$ cat config.mk
export PLATFORM = asap7
export DESIGN_NAME = udar_host
export DESIGN_NICKNAME = d
export VERILOG_FILES = /design/src/rtl/udar_pkg.sv /design/src/rtl/udar_host_tx_byte_hs.sv /design/src/rtl/udar_host.sv
export SDC_FILE = /design/constraint.sdc
export NUM_CORES = 1
export LEC_CHECK = 0
export CORE_MARGIN = 0.5
export CORE_UTILIZATION = 40
export CORNER = BC
export DETAILED_ROUTE_END_ITERATION = 10
export DONT_BUFFER_PORTS = 1
export PLACE_DENSITY = 0.66
export SYNTH_ARGS = -nofsm -noshare
export SYNTH_HDL_FRONTEND = slang
export SYNTH_SLANG_ARGS = --single-unit
export TNS_END_PERCENT = 100
$ cat constraint.sdc
# times in ps, capacitances in fF
create_clock -name clk -period 610 [get_ports clk]
set_clock_uncertainty 10 [all_clocks]
set_input_delay 91.5 -clock clk [delete_from_list [all_inputs] [get_ports clk]]
set_output_delay 91.5 -clock clk [all_outputs]
set_load 5 [all_outputs]
$ cat src/rtl/udar_pkg.sv
// udar_pkg: UDAR frame codes, command op codes, result codes and FSM state encoding
package udar_pkg;
  localparam logic [7:0] F_INIT      = 8'h00;
  localparam logic [7:0] F_INIT_ACK  = 8'hAA;
  localparam logic [7:0] F_SERVO     = 8'h03;
  localparam logic [7:0] F_SERVO_ACK = 8'hAB;
  localparam logic [7:0] F_TRIG      = 8'h0C;
  localparam logic [7:0] F_TRIG_ACK  = 8'hAE;
  localparam logic [1:0] OP_INIT         = 2'd0;
  localparam logic [1:0] OP_MOVE         = 2'd1;
  localparam logic [1:0] OP_MEASURE      = 2'd2;
  localparam logic [1:0] OP_MOVE_MEASURE = 2'd3;
  localparam logic [1:0] ERR_OK      = 2'd0;
  localparam logic [1:0] ERR_TIMEOUT = 2'd1;
  localparam logic [1:0] ERR_BADACK  = 2'd2;
  localparam logic [2:0] ST_IDLE       = 3'd0;
  localparam logic [2:0] ST_TX_REQ     = 3'd1;
  localparam logic [2:0] ST_TX_WAIT_HI = 3'd2;
  localparam logic [2:0] ST_TX_WAIT_LO = 3'd3;
  localparam logic [2:0] ST_RX_ACK     = 3'd4;
  localparam logic [2:0] ST_RX_HI      = 3'd5;
  localparam logic [2:0] ST_RX_LO      = 3'd6;
  localparam logic [2:0] ST_DONE       = 3'd7;
  function automatic logic [7:0] ack_of(input logic [1:0] op);
    return op == OP_INIT ? F_INIT_ACK : op == OP_MEASURE ? F_TRIG_ACK : F_SERVO_ACK;
  endfunction
  function automatic logic [1:0] first_op(input logic [1:0] op);
    return op == OP_MOVE_MEASURE ? OP_MOVE : op;
  endfunction
endpackage

$ cat src/rtl/udar_host_tx_byte_hs.sv
// tx_byte_hs: one-byte UART transmit handshake (request, busy rise, busy fall) with wait timeout
module tx_byte_hs
  import udar_pkg::*;
#(
  parameter int RESP_TIMEOUT = 5000000,
  parameter int TO_LEN       = 24
) (
  input  logic       clk,
  input  logic       rst_i,
  input  logic       i_go,
  input  logic [7:0] i_byte,
  input  logic       i_tx_busy,
  output logic [7:0] o_tx_byte,
  output logic       o_tx_send,
  output logic       o_done,
  output logic       o_timeout
);
  localparam logic [TO_LEN-1:0] TO_LIM = TO_LEN'(RESP_TIMEOUT - 1);
  logic [2:0]        r_ph;
  logic [TO_LEN-1:0] r_cnt;
  logic [7:0]        r_byte;
  logic              r_send;
  logic              w_wait, w_met, w_send;
  assign w_wait    = r_ph == ST_TX_WAIT_HI || r_ph == ST_TX_WAIT_LO;
  assign w_met     = r_ph == ST_TX_WAIT_HI ? i_tx_busy : !i_tx_busy;
  assign w_send    = r_ph == ST_TX_REQ && i_go && !i_tx_busy;
  assign o_done    = r_ph == ST_TX_WAIT_LO && !i_tx_busy;
  assign o_timeout = w_wait && !w_met && r_cnt == TO_LIM;
  assign o_tx_byte = r_byte;
  assign o_tx_send = r_send;
  // a satisfied wait condition in the expiry cycle takes priority over the timeout
  always_ff @(posedge clk or posedge rst_i)
    if (rst_i) begin
      r_ph   <= ST_TX_REQ;
      r_cnt  <= '0;
      r_byte <= '0;
      r_send <= 1'b0;
    end else begin
      r_send <= w_send;
      if (w_send) r_byte <= i_byte;
      r_cnt <= w_wait && !w_met ? r_cnt + 1'b1 : '0;
      r_ph  <= w_send ? ST_TX_WAIT_HI :
               o_done || o_timeout ? ST_TX_REQ :
               w_wait && w_met ? ST_TX_WAIT_LO : r_ph;
    end
endmodule

$ cat src/rtl/udar_host.sv
// udar_host: UDAR protocol host initiator, frames commands and parses ack/distance replies
// Define UDAR_HOST_RETRY_EN to re-run a failed command up to MAX_RETRY more times.
module udar_host
  import udar_pkg::*;
#(
  parameter int RESP_TIMEOUT = 5000000,
  parameter int TO_LEN       = 24,
  parameter int POS_LEN      = 8,
  parameter int DIST_LEN     = 16,
  parameter int MAX_RETRY    = 3
) (
  input  logic                clk,
  input  logic                rst_i,
  input  logic                cmd_valid,
  output logic                cmd_ready,
  input  logic [1:0]          cmd_op,
  input  logic [POS_LEN-1:0]  cmd_x,
  input  logic [POS_LEN-1:0]  cmd_y,
  output logic [7:0]          tx_byte,
  output logic                tx_send,
  input  logic                tx_busy,
  input  logic [7:0]          rx_byte,
  input  logic                rx_valid,
  output logic                res_valid,
  output logic [1:0]          res_err,
  output logic [DIST_LEN-1:0] res_dist,
  output logic                busy
);
  localparam logic [TO_LEN-1:0] TO_LIM = TO_LEN'(RESP_TIMEOUT - 1);
  if (RESP_TIMEOUT < 2 || RESP_TIMEOUT > 2 ** TO_LEN || MAX_RETRY < 0) begin : g_bad_cfg
    $error("udar_host: RESP_TIMEOUT must fit TO_LEN and MAX_RETRY must be non-negative");
  end
  logic [2:0]          r_st;
  logic [1:0]          r_op, r_cur, r_err, r_idx;
  logic [POS_LEN-1:0]  r_x, r_y;
  logic [7:0]          r_hi;
  logic [DIST_LEN-1:0] r_dist;
  logic [TO_LEN-1:0]   r_cnt;
  logic                w_rx_st, w_last, w_go, w_tx_done, w_tx_to, w_fail;
  logic [7:0]          w_byte;
  logic [1:0]          w_ferr;
`ifdef UDAR_HOST_RETRY_EN
  localparam int RW = MAX_RETRY > 1 ? $clog2(MAX_RETRY + 1) : 1;
  localparam logic [RW-1:0] RETRY_LIM = RW'(MAX_RETRY);
  logic [RW-1:0] r_retry;
`endif
  assign cmd_ready = r_st == ST_IDLE;
  assign busy      = !cmd_ready;
  assign res_valid = r_st == ST_DONE;
  assign res_err   = r_err;
  assign res_dist  = r_dist;
  assign w_go      = r_st == ST_TX_REQ;
  assign w_rx_st   = r_st inside {ST_RX_ACK, ST_RX_HI, ST_RX_LO};
  // r_cur is the sub-command on the wire: MOVE_MEASURE runs as MOVE then MEASURE
  assign w_byte = r_cur == OP_INIT ? F_INIT : r_cur == OP_MEASURE ? F_TRIG :
                  r_idx == 2'd0 ? F_SERVO : r_idx == 2'd1 ? 8'(r_x) : 8'(r_y);
  assign w_last = r_cur != OP_MOVE || r_idx == 2'd2;
  assign w_fail = (w_go && w_tx_to) ||
                  (w_rx_st && !rx_valid && r_cnt == TO_LIM) ||
                  (r_st == ST_RX_ACK && rx_valid && rx_byte != ack_of(r_cur));
  assign w_ferr = r_st == ST_RX_ACK && rx_valid ? ERR_BADACK : ERR_TIMEOUT;
  tx_byte_hs #(
    .RESP_TIMEOUT(RESP_TIMEOUT),
    .TO_LEN      (TO_LEN)
  ) u_tx (
    .clk      (clk),
    .rst_i    (rst_i),
    .i_go     (w_go),
    .i_byte   (w_byte),
    .i_tx_busy(tx_busy),
    .o_tx_byte(tx_byte),
    .o_tx_send(tx_send),
    .o_done   (w_tx_done),
    .o_timeout(w_tx_to)
  );
  always_ff @(posedge clk or posedge rst_i)
    if (rst_i) begin
      r_st   <= ST_IDLE;
      r_op   <= '0;
      r_cur  <= '0;
      r_x    <= '0;
      r_y    <= '0;
      r_idx  <= '0;
      r_hi   <= '0;
      r_dist <= '0;
      r_cnt  <= '0;
      r_err  <= '0;
`ifdef UDAR_HOST_RETRY_EN
      r_retry <= '0;
`endif
    end else begin
      r_cnt <= w_rx_st && !rx_valid ? r_cnt + 1'b1 : '0;
      if (w_fail) begin
`ifdef UDAR_HOST_RETRY_EN
        if (r_retry != RETRY_LIM) begin
          r_retry <= r_retry + 1'b1;
          r_cur   <= first_op(r_op);
          r_idx   <= '0;
          r_st    <= ST_TX_REQ;
        end else begin
          r_err <= w_ferr;
          r_st  <= ST_DONE;
        end
`else
        r_err <= w_ferr;
        r_st  <= ST_DONE;
`endif
      end else begin
        case (r_st)
          ST_IDLE: if (cmd_valid) begin
            r_op  <= cmd_op;
            r_cur <= first_op(cmd_op);
            r_x   <= cmd_x;
            r_y   <= cmd_y;
            r_idx <= '0;
            r_err <= ERR_OK;
`ifdef UDAR_HOST_RETRY_EN
            r_retry <= '0;
`endif
            r_st  <= ST_TX_REQ;
          end
          ST_TX_REQ: if (w_tx_done) begin
            r_idx <= w_last ? '0 : r_idx + 1'b1;
            r_st  <= w_last ? ST_RX_ACK : ST_TX_REQ;
          end
          ST_RX_ACK: if (rx_valid) begin
            if (r_cur == OP_MEASURE) r_st <= ST_RX_HI;
            else if (r_op == OP_MOVE_MEASURE) begin
              r_cur <= OP_MEASURE;
              r_st  <= ST_TX_REQ;
            end else r_st <= ST_DONE;
          end
          ST_RX_HI: if (rx_valid) begin
            r_hi <= rx_byte;
            r_st <= ST_RX_LO;
          end
          ST_RX_LO: if (rx_valid) begin
            r_dist <= DIST_LEN'({r_hi, rx_byte});
            r_st   <= ST_DONE;
          end
          default: r_st <= ST_IDLE;
        endcase
      end
    end
endmodule

==> reports/metrics.csv, run 1 <==
stage,metric,value,unit
critical_path,WS Path Type,register to register,
job,max_cap viols,0,
die,die footprint,230,sq um
power_and_ir_drop,internal power,505,uW
placed_design,Final Wtd Congestion,0.619,
drt,routed via count,5173,
placed_design,DP Area,86.4,sq um
logic_synthesis,largest area contributor in the netlist,DFFASRHQNx1,
logic_synthesis,Mean Syn Cell Area,0.150,sq um
power_and_ir_drop,Seq pwr share,43.7,%
die,core area,198,sq um
logic_synthesis,Yosys top cell area share,52.0,%
grt,Tot GR Track Use,7.61,%
sta,final-report hold violation count,0,
logic_synthesis,cell count after synthesis,535,
clock_tree,CTS tree,done,
outcome,status,completed,
placed_design,HPWL after detailed placement,995,um
power_and_ir_drop,final total power,864,uW
power_and_ir_drop,Gate power share,39.2,%
critical_path,worst r2r src,r_st[0]$_DFFE_PP0P_,
cells_and_area,Multi-input gate area,34.3,sq um
logic_synthesis,"FF+latch count, synth",110,
grt,largest net degree at the start of global routing,59,
cells_and_area,antenna cell count,0,
clock_tree,post-cts sizing count,0,
critical_path,Worst setup SP type,register,
worst_hold_path,Hold Path Depth,1,
clock_tree,clock tree buffer depth,2,
sta,RSZ-0062 raised after global routing,no,
grt,GRT overflow,0,
cells_and_area,Final nets,663,
critical_path,worst path cell trace,"AND3x1, NAND2x1, OA211x2, AO21x1",
grt,vias in the first global route,4753,
critical_path,r2r setup slk,282,ps
clock_tree,CTS buffer count,9,
power_and_ir_drop,sw frac,41.5,%
die,Boundary Pins,61,
sta,fmax,3050,MHz
critical_path,Setup crit end,r_cur[0]$_DFFE_PP0P_,
grt,first-pass GRT wire length,2270,um
critical_path,r2r endpoint,r_cur[0]$_DFFE_PP0P_,
cells_and_area,fin area,88.4,sq um
cells_and_area,Seq. cell area,41.7,sq um
critical_path,required time worst endpoint,652,ps
drt,WL final,1390,um
sta,fin crit share,53.8,%
clock_tree,Clock Latency Late Sink,52,ps
logic_synthesis,register area share after synthesis,52.0,%
cells_and_area,share of layout cells above drive strength 1,19.2,%
critical_path,Critical Path End Type,register,
power_and_ir_drop,VDD IR max,2.38,mV
power_and_ir_drop,Leak,0.0383,uW
critical_path,CP Launch Point,r_st[0]$_DFFE_PP0P_,
critical_path,Worst Reg-to-Reg Cells,4,
drt,1st-iter DRT viols,159,
clock_tree,hold-fix buffers at CTS,0,
drt,drt wl/cell,1.87,um
die,chip width,15.2,um
sta,Final Setup Violations,0,
sta,worst hold slack,28.8,ps
sta,post-layout min period,328,ps
worst_hold_path,worst min path class,input port to register,
logic_synthesis,synth warn,1,
clock_tree,Post-CTS Setup Inserts,0,
drt,Post-DRT Antenna Nets,0,
clock_tree,Worst-path clk slew,27,ps
die,initial core utilization,40.6,%
critical_path,"Slowest-stage cell, CP",NAND2x1,
sta,Worst Tran Pin Value,263,ps
drt,1st-pass router iterations,4,
cells_and_area,Area growth syn-to-layout,10.2,%
logic_synthesis,synthesized cell area,80.2,sq um
die,die height,15.2,um
logic_synthesis,post-synth cell types,36,
clock_tree,clock root cell,BUFx4,
sta,pins over their slew limit,0,
power_and_ir_drop,clock power share,17.1,%
critical_path,CP max FO,39,
drt,drt via density,6.98,
power_and_ir_drop,switching power total,359,uW
placed_design,port bufs,0,
die,row cnt,52,
critical_path,Critical Path AT,370,ps
power_and_ir_drop,Power Dens Cells,9770,mW/mm^2
sta,Worst slew margin,17.9,%
logic_synthesis,"top cells by area, synth","DFFASRHQNx1, NAND2x1, OA21x2, AND3x1, OR3x1",
clock_tree,clock sinks,110,
cells_and_area,filler instances,985,
critical_path,CP max stage delay,85,ps
drt,# DRC,0,
sta,setup TNS,0,ps
clock_tree,H-tree depth,3,
## final cells by class
class | count | share of cell area, %
sequential | 110 | 47.1
multi-input combinational | 346 | 38.8
tie | 110 | 5.44
tap | 104 | 3.43
inverter | 54 | 2.72
clock inverter | 7 | 1.30
clock buffer | 9 | 1.04
timing repair buffer | 1 | 0.165
## power groups by stage
stage	clock, uW	sequential (uW)	combinational (uW)
6_report	148	378	339
3_5_place_dp	0	385	338
3_3_place_gp	0	384	334
2_1_floorplan	0	363	339
5_1_grt	159	382	353
4_1_cts	151	378	340
## cells in the mapped netlist, drive strengths merged
cell type and n:
OR3 36, AO211 1, XOR2 9, OA211 7, DFFASRHQN 110, NAND3 1
AOI21 1, OR4 12, AO31 1, AND4 7, OAI21 21, AO21 16
AND2 13, AOI211 2, NAND2 71, OAI22 1, AND5 3, OA33 1
OR2 22, NOR3 3, OA21 45, XNOR2 2, TIEHI 1, AO32 3
OR5 8, NOR2 10, AO221 1, AND3 49, BUF 24, INV 54
## worst max-delay path, delay by kind of cell (launching register included)
kind	cells	cell delay, ps
AOI/OAI and AO/OA	2	87
DFF	1	75
and+or+nand+nor	2	134
## metal layers
| layer | routed length, um | part of all wire [%] | global-route usage [%] | up-vias |
|---|---|---|---|---|
| M7 | 0 | 0 | 0 | - |
| M6 | 0 | 0 | 0 | 0 |
| M5 | 48 | 3.5 | 2.22 | 0 |
| M4 | 122 | 8.8 | 2.38 | 50 |
| M3 | 670 | 48 | 14.6 | 286 |
| M2 | 545 | 39 | 18.3 | 2941 |
| M1 | - | - | - | 1896 |
## cells by family (layout without fill, tap and decap cells)
| group | after synthesis | after routing | share of synthesized area [%] |
|---|---|---|---|
| and+or+nand+nor | 235 | 235 | 26.8 |
| DFF | 110 | 110 | 52.0 |
| AOI/OAI and AO/OA | 100 | 100 | 13.7 |
| buffers and inverters | 78 | 71 | 5.27 |
| xor gates and xnor gates | 11 | 11 | 2.20 |
| other | 1 | 110 | 0.0545 |
## state kept, by name, summed over array words and instances, names as in the netlist
register / flops
r_cnt: 24
u_tx.r_cnt: 24
res_dist: 16
r_hi: 8
r_x: 8
r_y: 8
u_tx.o_tx_byte: 8
r_st: 3
r_cur: 2
r_idx: 2
r_op: 2
res_err: 2
u_tx.r_ph: 2
u_tx.o_tx_send: 1
## placed cells by master, fill, tap and decap left out, types with 7 or more instances in the layout
cell,count
AND2x2,13
AND3x1,48
AND4x1,7
AO21x1,16
BUFx4,9
DFFASRHQNx1,110
INVx1,52
NAND2x1,71
NOR2x1,10
OA211x2,7
OA21x2,45
OAI21x1,21
OR2x2,20
OR3x1,36
OR4x1,11
OR5x1,8
TIEHIx1,110
XOR2x2,9
## how the worst min path moves through the flow
| stage | start | end | slack (ps) |
|---|---|---|---|
| after global routing | cmd_y[0] | r_y[0]$_DFFE_PP0P_ | 25 |
| after detailed placement | u_tx.o_tx_byte[1]$_DFFE_PP0P_ | u_tx.o_tx_byte[1]$_DFFE_PP0P_ | 29 |
| after global placement | u_tx.o_tx_byte[1]$_DFFE_PP0P_ | u_tx.o_tx_byte[1]$_DFFE_PP0P_ | 28 |
| after floorplan | u_tx.o_tx_byte[0]$_DFFE_PP0P_ | u_tx.o_tx_byte[0]$_DFFE_PP0P_ | 27 |
| after CTS | cmd_x[4] | r_x[4]$_DFFE_PP0P_ | 28 |
| final | cmd_y[4] | r_y[4]$_DFFE_PP0P_ | 29 |
## through the flow
stage	utilization [%]	worst slack (ps)	std cells
final	44.7	282	741
after CTS	44.7	289	741
after global placement	43.6	295	725
after global routing	44.7	273	741
after floorplan	-	221	644
after detailed placement	43.6	290	725
No activity file was read; power rests on OpenSTA's default activity.
==> run 2, diff against run 1 <==
clock period = 320 ps   (was 610 ps; I/O delays follow)
==> run 2 against run 1 <==
Net effect: first-iteration DRC count fell by 22%; sequential power rose by 88%; final cell count rose by 8.2%; via count rose by 4.5%; count of clock-buffer cells in the layout rose by 1; utilization rose by 2.3 points; die area did not move; routed wire length rose by 6.2%; sequential share of layout area fell by 2.3 points.
==> reports/metrics.csv, run 2 (synthesis results as in run 1) <==
stage,metric,value,unit,change
clock_tree,clock tree buffer depth,2,,unchanged
grt,GRT overflow,0,,unchanged
sta,final-report hold violation count,0,,unchanged
sta,final setup margin,35.8,ps,-246 ps
job,max_cap viols,0,,unchanged
critical_path,required time worst endpoint,349,ps,-303 ps
die,core area,198,sq um,unchanged
power_and_ir_drop,final total power,1740,uW,+100%
die,row cnt,52,,unchanged
clock_tree,Worst-path clk slew,24,ps,-2 ps
power_and_ir_drop,Leak,0.0415,uW,+8.5%
critical_path,Worst setup SP type,register,,
drt,Post-DRT Antenna Nets,0,,unchanged
critical_path,Critical Path End Type,register,,
clock_tree,clock root cell,BUFx4,,
sta,RSZ-0062 raised after global routing,no,,
drt,1st-iter DRT viols,124,,-22%
critical_path,"Slowest-stage cell, CP",DFFASRHQNx1,,
cells_and_area,antenna cell count,0,,unchanged
drt,M3 WL,731,um,+9.1%
sta,fmax,3520,MHz,+15%
critical_path,CP max FO,32,,-18%
grt,vias in the first global route,4980,,+4.8%
drt,M4 wire length,128,um,+4.9%
drt,WL final,1470,um,+6.2%
clock_tree,Clock Latency Late Sink,53,ps,about the same
critical_path,CP max stage delay,76,ps,-10 ps
clock_tree,Post-CTS Setup Inserts,0,,unchanged
sta,Worst slew margin,46.0,%,+28 points
clock_tree,H-tree depth,3,,unchanged
clock_tree,clock sinks,110,,unchanged
die,die height,15.2,um,unchanged
sta,setup TNS,0,ps,unchanged
sta,Final Setup Violations,0,,unchanged
placed_design,HPWL after detailed placement,1040,um,+4.7%
clock_tree,CTS buffer count,9,,unchanged
worst_hold_path,worst min path class,input port to register,,
sta,fin crit share,88.8,%,+35 points
drt,1st-pass router iterations,4,,unchanged
clock_tree,CTS tree,done,,
die,die footprint,230,sq um,unchanged
drt,drt via density,6.74,,-3.4%
drt,# DRC,0,,unchanged
placed_design,Final Wtd Congestion,0.559,,-9.7%
drt,routed via count,5407,,+4.5%
critical_path,Critical Path AT,313,ps,-57 ps
grt,largest net degree at the start of global routing,43,,-27%
critical_path,WS Path Type,register to register,,
drt,M2 wire length,570,um,+4.6%
cells_and_area,Area growth syn-to-layout,15.9,%,
grt,Tot GR Track Use,8.07,%,+0.46 points
power_and_ir_drop,VDD IR max,6.07,mV,+150%
placed_design,port bufs,0,,unchanged
die,chip width,15.2,um,unchanged
sta,post-layout min period,284,ps,-43.9 ps
critical_path,worst path cell trace,"AND3x1, NAND2x1, BUFx3, NAND2x1, OA21x2, BUFx2",,
power_and_ir_drop,Power Dens Cells,18700,mW/mm^2,+91%
outcome,status,completed,,
drt,drt wl/cell,1.84,um,-1.9%
sta,Worst Tran Pin Value,173,ps,-90.0 ps
die,Boundary Pins,61,,unchanged
cells_and_area,Final nets,724,,+9.2%
placed_design,pre-CTS setup slack,54.1,ps,-236 ps
sta,pins over their slew limit,0,,unchanged
cells_and_area,share of layout cells above drive strength 1,26.2,%,+7.1 points
critical_path,"Top cell by count, worst path",NAND2x1,,
grt,first-pass GRT wire length,2400,um,+5.8%
cells_and_area,"commonest cells after routing, fill and taps aside","DFFASRHQNx1, TIEHIx1, NAND2x1, BUFx2, INVx1",,
die,initial core utilization,40.6,%,unchanged
==> run 2: worst max-delay path: cells and delay by family (launching register included) <==
family	cells	cell delay, ps
AND/OR/NAND/NOR	3	98
flip-flops	1	76
buffers and inverters	2	54
AO/OA/AOI/OAI	1	18
==> run 2: final timing paths <==
| kind | from | to | slack [ps] | depth (start not counted) |
|---|---|---|---|---|
| worst min-delay path | tx_busy | u_tx.r_cnt[1]$_DFF_PP0_ | 3 | 2 |
| worst max register to register | r_st[2]$_DFFE_PP0P_ | r_y[7]$_DFFE_PP0P_ | 36 | 6 |
| max in group asynchronous | rst_i | u_tx.r_cnt[9]$_DFF_PP0_ | 196 | 3 |
| worst min register to register | u_tx.o_tx_byte[0]$_DFFE_PP0P_ | u_tx.o_tx_byte[0]$_DFFE_PP0P_ | 29 | 1 |
| worst max-delay path | r_st[2]$_DFFE_PP0P_ | r_y[7]$_DFFE_PP0P_ | 36 | 6 |
| min in group asynchronous | rst_i | r_cnt[14]$_DFF_PP0_ | 10 | 2 |
==> run 2: timing repair <==
| action | CTS | global route |
|---|---|---|
| endpoints found under the hold margin | 39 | 3 |
| hold buffers | 54 | 1 |
| gates resized for setup | 0 | 0 |
==> run 2: final cells by class <==
cell class | count | area, sq um
Timing Repair Buffer | 62 | 4.68
Tap cell | 104 | 3.03
Clock buffer | 10 | 1.09
Inverter | 54 | 2.41
Sequential cell | 110 | 41.7
Tie cell | 110 | 4.81
Multi-Input combinational cell | 346 | 34.3
Clock inverter | 6 | 1.04
Fill cell | 981 | 105
==> run 2: stage by stage <==
| step | hold slack (ps) | instances | instance area (sq um) | utilization [%] |
|---|---|---|---|---|
| after detailed placement | 28.2 | 731 | 86.9 | 43.9 |
| after global placement | 28.2 | 731 | 86.9 | 43.9 |
| after global routing | 0.399 | 802 | 93.0 | 47.0 |
| after floorplan | 26.9 | 644 | 85.0 | - |
| after CTS | 1.45 | 801 | 93.0 | 47.0 |
| final | 2.73 | 802 | 93.0 | 47.0 |
==> run 2: routing by layer <==
metal / up-vias / part of all wire [%] / global-route usage, %
M3: 290 / 50 / 16.2
M4: 52 / 8.7 / 2.28
M7: - / 0 / 0
M6: 0 / 0 / 0
M1: 2018 / - / -
M5: 0 / 2.8 / 1.90
M2: 3047 / 39 / 19.2
==> run 2: power breakdown <==
| group | switching [uW] | leakage, uW | internal, uW |
|---|---|---|---|
| sequential | 115 | 0.0121 | 597 |
| clock | 189 | 0.00132 | 98.3 |
| combinational | 400 | 0.0280 | 339 |
| total | 705 | 0.0415 | 1030 |
==> run 3, diff against run 2 <==
clock period = 293 ps   (was 320 ps; I/O delays follow)
==> run 3 against run 2 <==
Net effect: register-to-register slack got worse by 11 ps; global-route usage up 0.063 points; critical path type unchanged; non-clock buffer count grew 6; sequential share of layout area is 0.13 points lower; setup slack got worse by 11 ps; final cell count rose by 0.62%; combinational power up 10%.
==> reports/metrics.csv, run 3 (synthesis results as in run 1) <==
stage,metric,value,unit,change
clock_tree,H-tree depth,3,,unchanged
grt,largest net degree at the start of global routing,45,,+4.7%
job,max_cap viols,0,,unchanged
clock_tree,CTS buffer count,9,,unchanged
critical_path,Worst setup SP type,register,,
placed_design,HPWL after detailed placement,1070,um,+2.3%
cells_and_area,Final nets,730,,+0.83%
critical_path,worst path cell trace,"AND3x1, NAND2x1, BUFx6f, NAND2x1, OA21x2, BUFx2",,
power_and_ir_drop,Leak,0.0422,uW,+1.7%
sta,pins over their slew limit,0,,unchanged
critical_path,"Slowest-stage cell, CP",DFFASRHQNx1,,
critical_path,Critical Path AT,296,ps,-17 ps
clock_tree,post-cts sizing count,0,,unchanged
outcome,status,completed,,
die,initial core utilization,40.6,%,unchanged
cells_and_area,antenna cell count,0,,unchanged
power_and_ir_drop,VDD IR max,4.14,mV,-32%
die,die height,15.2,um,unchanged
placed_design,pre-CTS setup slack,41.3,ps,-12.9 ps
cells_and_area,"commonest cells after routing, fill and taps aside","DFFASRHQNx1, TIEHIx1, NAND2x1, BUFx2, INVx1",,
die,die footprint,230,sq um,unchanged
drt,Post-DRT Antenna Nets,0,,unchanged
power_and_ir_drop,final total power,1890,uW,+8.9%
worst_hold_path,Hold Path End,r_y[2]$_DFFE_PP0P_,,
cells_and_area,Post-Layout Cell Count,807,,+0.62%
grt,GRT overflow,0,,unchanged
cells_and_area,Area growth syn-to-layout,16.3,%,
drt,1st-iter DRT viols,165,,+33%
grt,vias in the first global route,5192,,+4.3%
die,core area,198,sq um,unchanged
drt,# DRC,0,,unchanged
sta,RSZ-0062 raised after global routing,no,,
critical_path,WS Path Type,register to register,,
die,Boundary Pins,61,,unchanged
drt,routed via count,5457,,+0.92%
placed_design,Final Wtd Congestion,0.576,,+3.1%
critical_path,WP buf/inv,2,,unchanged
sta,final setup margin,25.0,ps,-10.8 ps
worst_hold_path,hold_sp,cmd_y[2],,
grt,Tot GR Track Use,8.13,%,+0.063 points
worst_hold_path,Hold Path Depth,3,,+1
clock_tree,Worst-path clk slew,26,ps,+2 ps
critical_path,CP max stage delay,74,ps,about the same
critical_path,r2r setup slk,25,ps,-11 ps
clock_tree,clock root cell,BUFx4,,
critical_path,Worst Reg-to-Reg Cells,6,,unchanged
critical_path,Worst path top cell family by delay,simple AND/OR/NAND/NOR gates,,
placed_design,port bufs,0,,unchanged
die,row cnt,52,,unchanged
cells_and_area,share of layout cells above drive strength 1,26.7,%,+0.52 points
critical_path,"Top cell by count, worst path",NAND2x1,,
critical_path,Critical Path End Type,register,,
critical_path,CP max FO,32,,unchanged
sta,worst hold slack,4.68,ps,+1.96 ps
sta,Worst slew margin,65.6,%,+20 points
critical_path,r2r endpoint,r_x[1]$_DFFE_PP0P_,,
grt,first-pass GRT wire length,2420,um,+0.83%
sta,final-report hold violation count,0,,unchanged
worst_hold_path,worst min path class,input port to register,,
drt,1st-pass router iterations,4,,unchanged
drt,drt wl/cell,1.84,um,about the same
drt,WL final,1480,um,+0.61%
sta,Worst Tran Pin Value,110,ps,-62.6 ps
clock_tree,Clock Latency Late Sink,52,ps,about the same
clock_tree,clock tree buffer depth,2,,unchanged
power_and_ir_drop,Power Dens Cells,20300,mW/mm^2,+8.6%
placed_design,DP Cell Count,735,,+0.55%
sta,setup TNS,0,ps,unchanged
drt,drt via density,6.76,,+0.30%
critical_path,required time worst endpoint,321,ps,-27 ps
sta,fin crit share,91.5,%,+2.7 points
sta,post-layout min period,268,ps,-16.2 ps
clock_tree,clock sinks,110,,unchanged
sta,Final Setup Violations,0,,unchanged
clock_tree,CTS tree,done,,
die,chip width,15.2,um,unchanged
sta,fmax,3730,MHz,+6.0%
critical_path,worst r2r src,r_st[0]$_DFFE_PP0P_,,
-- run 3: cell count changes in the layout (fill, tap and decap cells not counted), sizes merged --
| cell | change |
|---|---|
| CKINVDC | -1 |
| BUF | +6 |
-- run 3: final cells by class --
type                       instances  area [sq um]
inverter                          54          2.41
fill                             929           105
sequential                       110          41.7
tie                              110          4.81
clock buffer                      10          1.09
timing repair buffer              68          5.29
multi-input combinational        346          34.3
tap                              104          3.03
clock inverter                     5         0.700
-- run 3: worst max-delay path by stage --
stage                                   start                  end  slack, ps  cells after the start
final                     r_st[0]$_DFFE_PP0P_   r_x[1]$_DFFE_PP0P_         25                      6
after global routing      r_st[0]$_DFFE_PP0P_   r_x[7]$_DFFE_PP0P_         22                      6
after CTS                 r_st[0]$_DFFE_PP0P_                 busy         33                      2
after detailed placement   r_cnt[0]$_DFF_PP0_  r_cnt[15]$_DFF_PP0_         41                      6
after global placement     r_cnt[0]$_DFF_PP0_  r_cnt[15]$_DFF_PP0_         44                      6
after floorplan            r_cnt[0]$_DFF_PP0_  r_cnt[15]$_DFF_PP0_         60                      6
-- run 3: repair_timing --
action                                  4_1_cts  5_1_grt
setup buffers                                 0        0
hold buffers                                 55        2
endpoints found under the hold margin        67        4
endpoints found under the setup margin        0        0
-- run 3: worst min-delay path: stages --
cell and delay, ps:
BUFx2 10, OA21x2 15, BUFx2 12
-- run 3: routing by layer --
layer | routed length [um] | vias up | part of all wire, % | GRT usage [%]
M1 | - | 2029 | - | -
M2 | 548 | 3049 | 37 | 18.8
M3 | 742 | 325 | 50 | 16.6
M4 | 141 | 54 | 9.5 | 2.09
M5 | 48 | 0 | 3.2 | 2.40
M6 | 0 | 0 | 0 | 0
M7 | 0 | - | 0 | 0
-- run 3: power by group --
group,internal (uW),switching (uW),total [uW]
registers,652,128,780
logic,377,437,814
clock network,103,197,300
-- run 3: through the flow --
stage                     cell area [sq um]  util, %
after floorplan                        85.0        -
after global placement                 87.4     44.1
after detailed placement               87.4     44.1
after CTS                              93.2     47.1
after global routing                   93.3     47.2
final                                  93.3     47.2
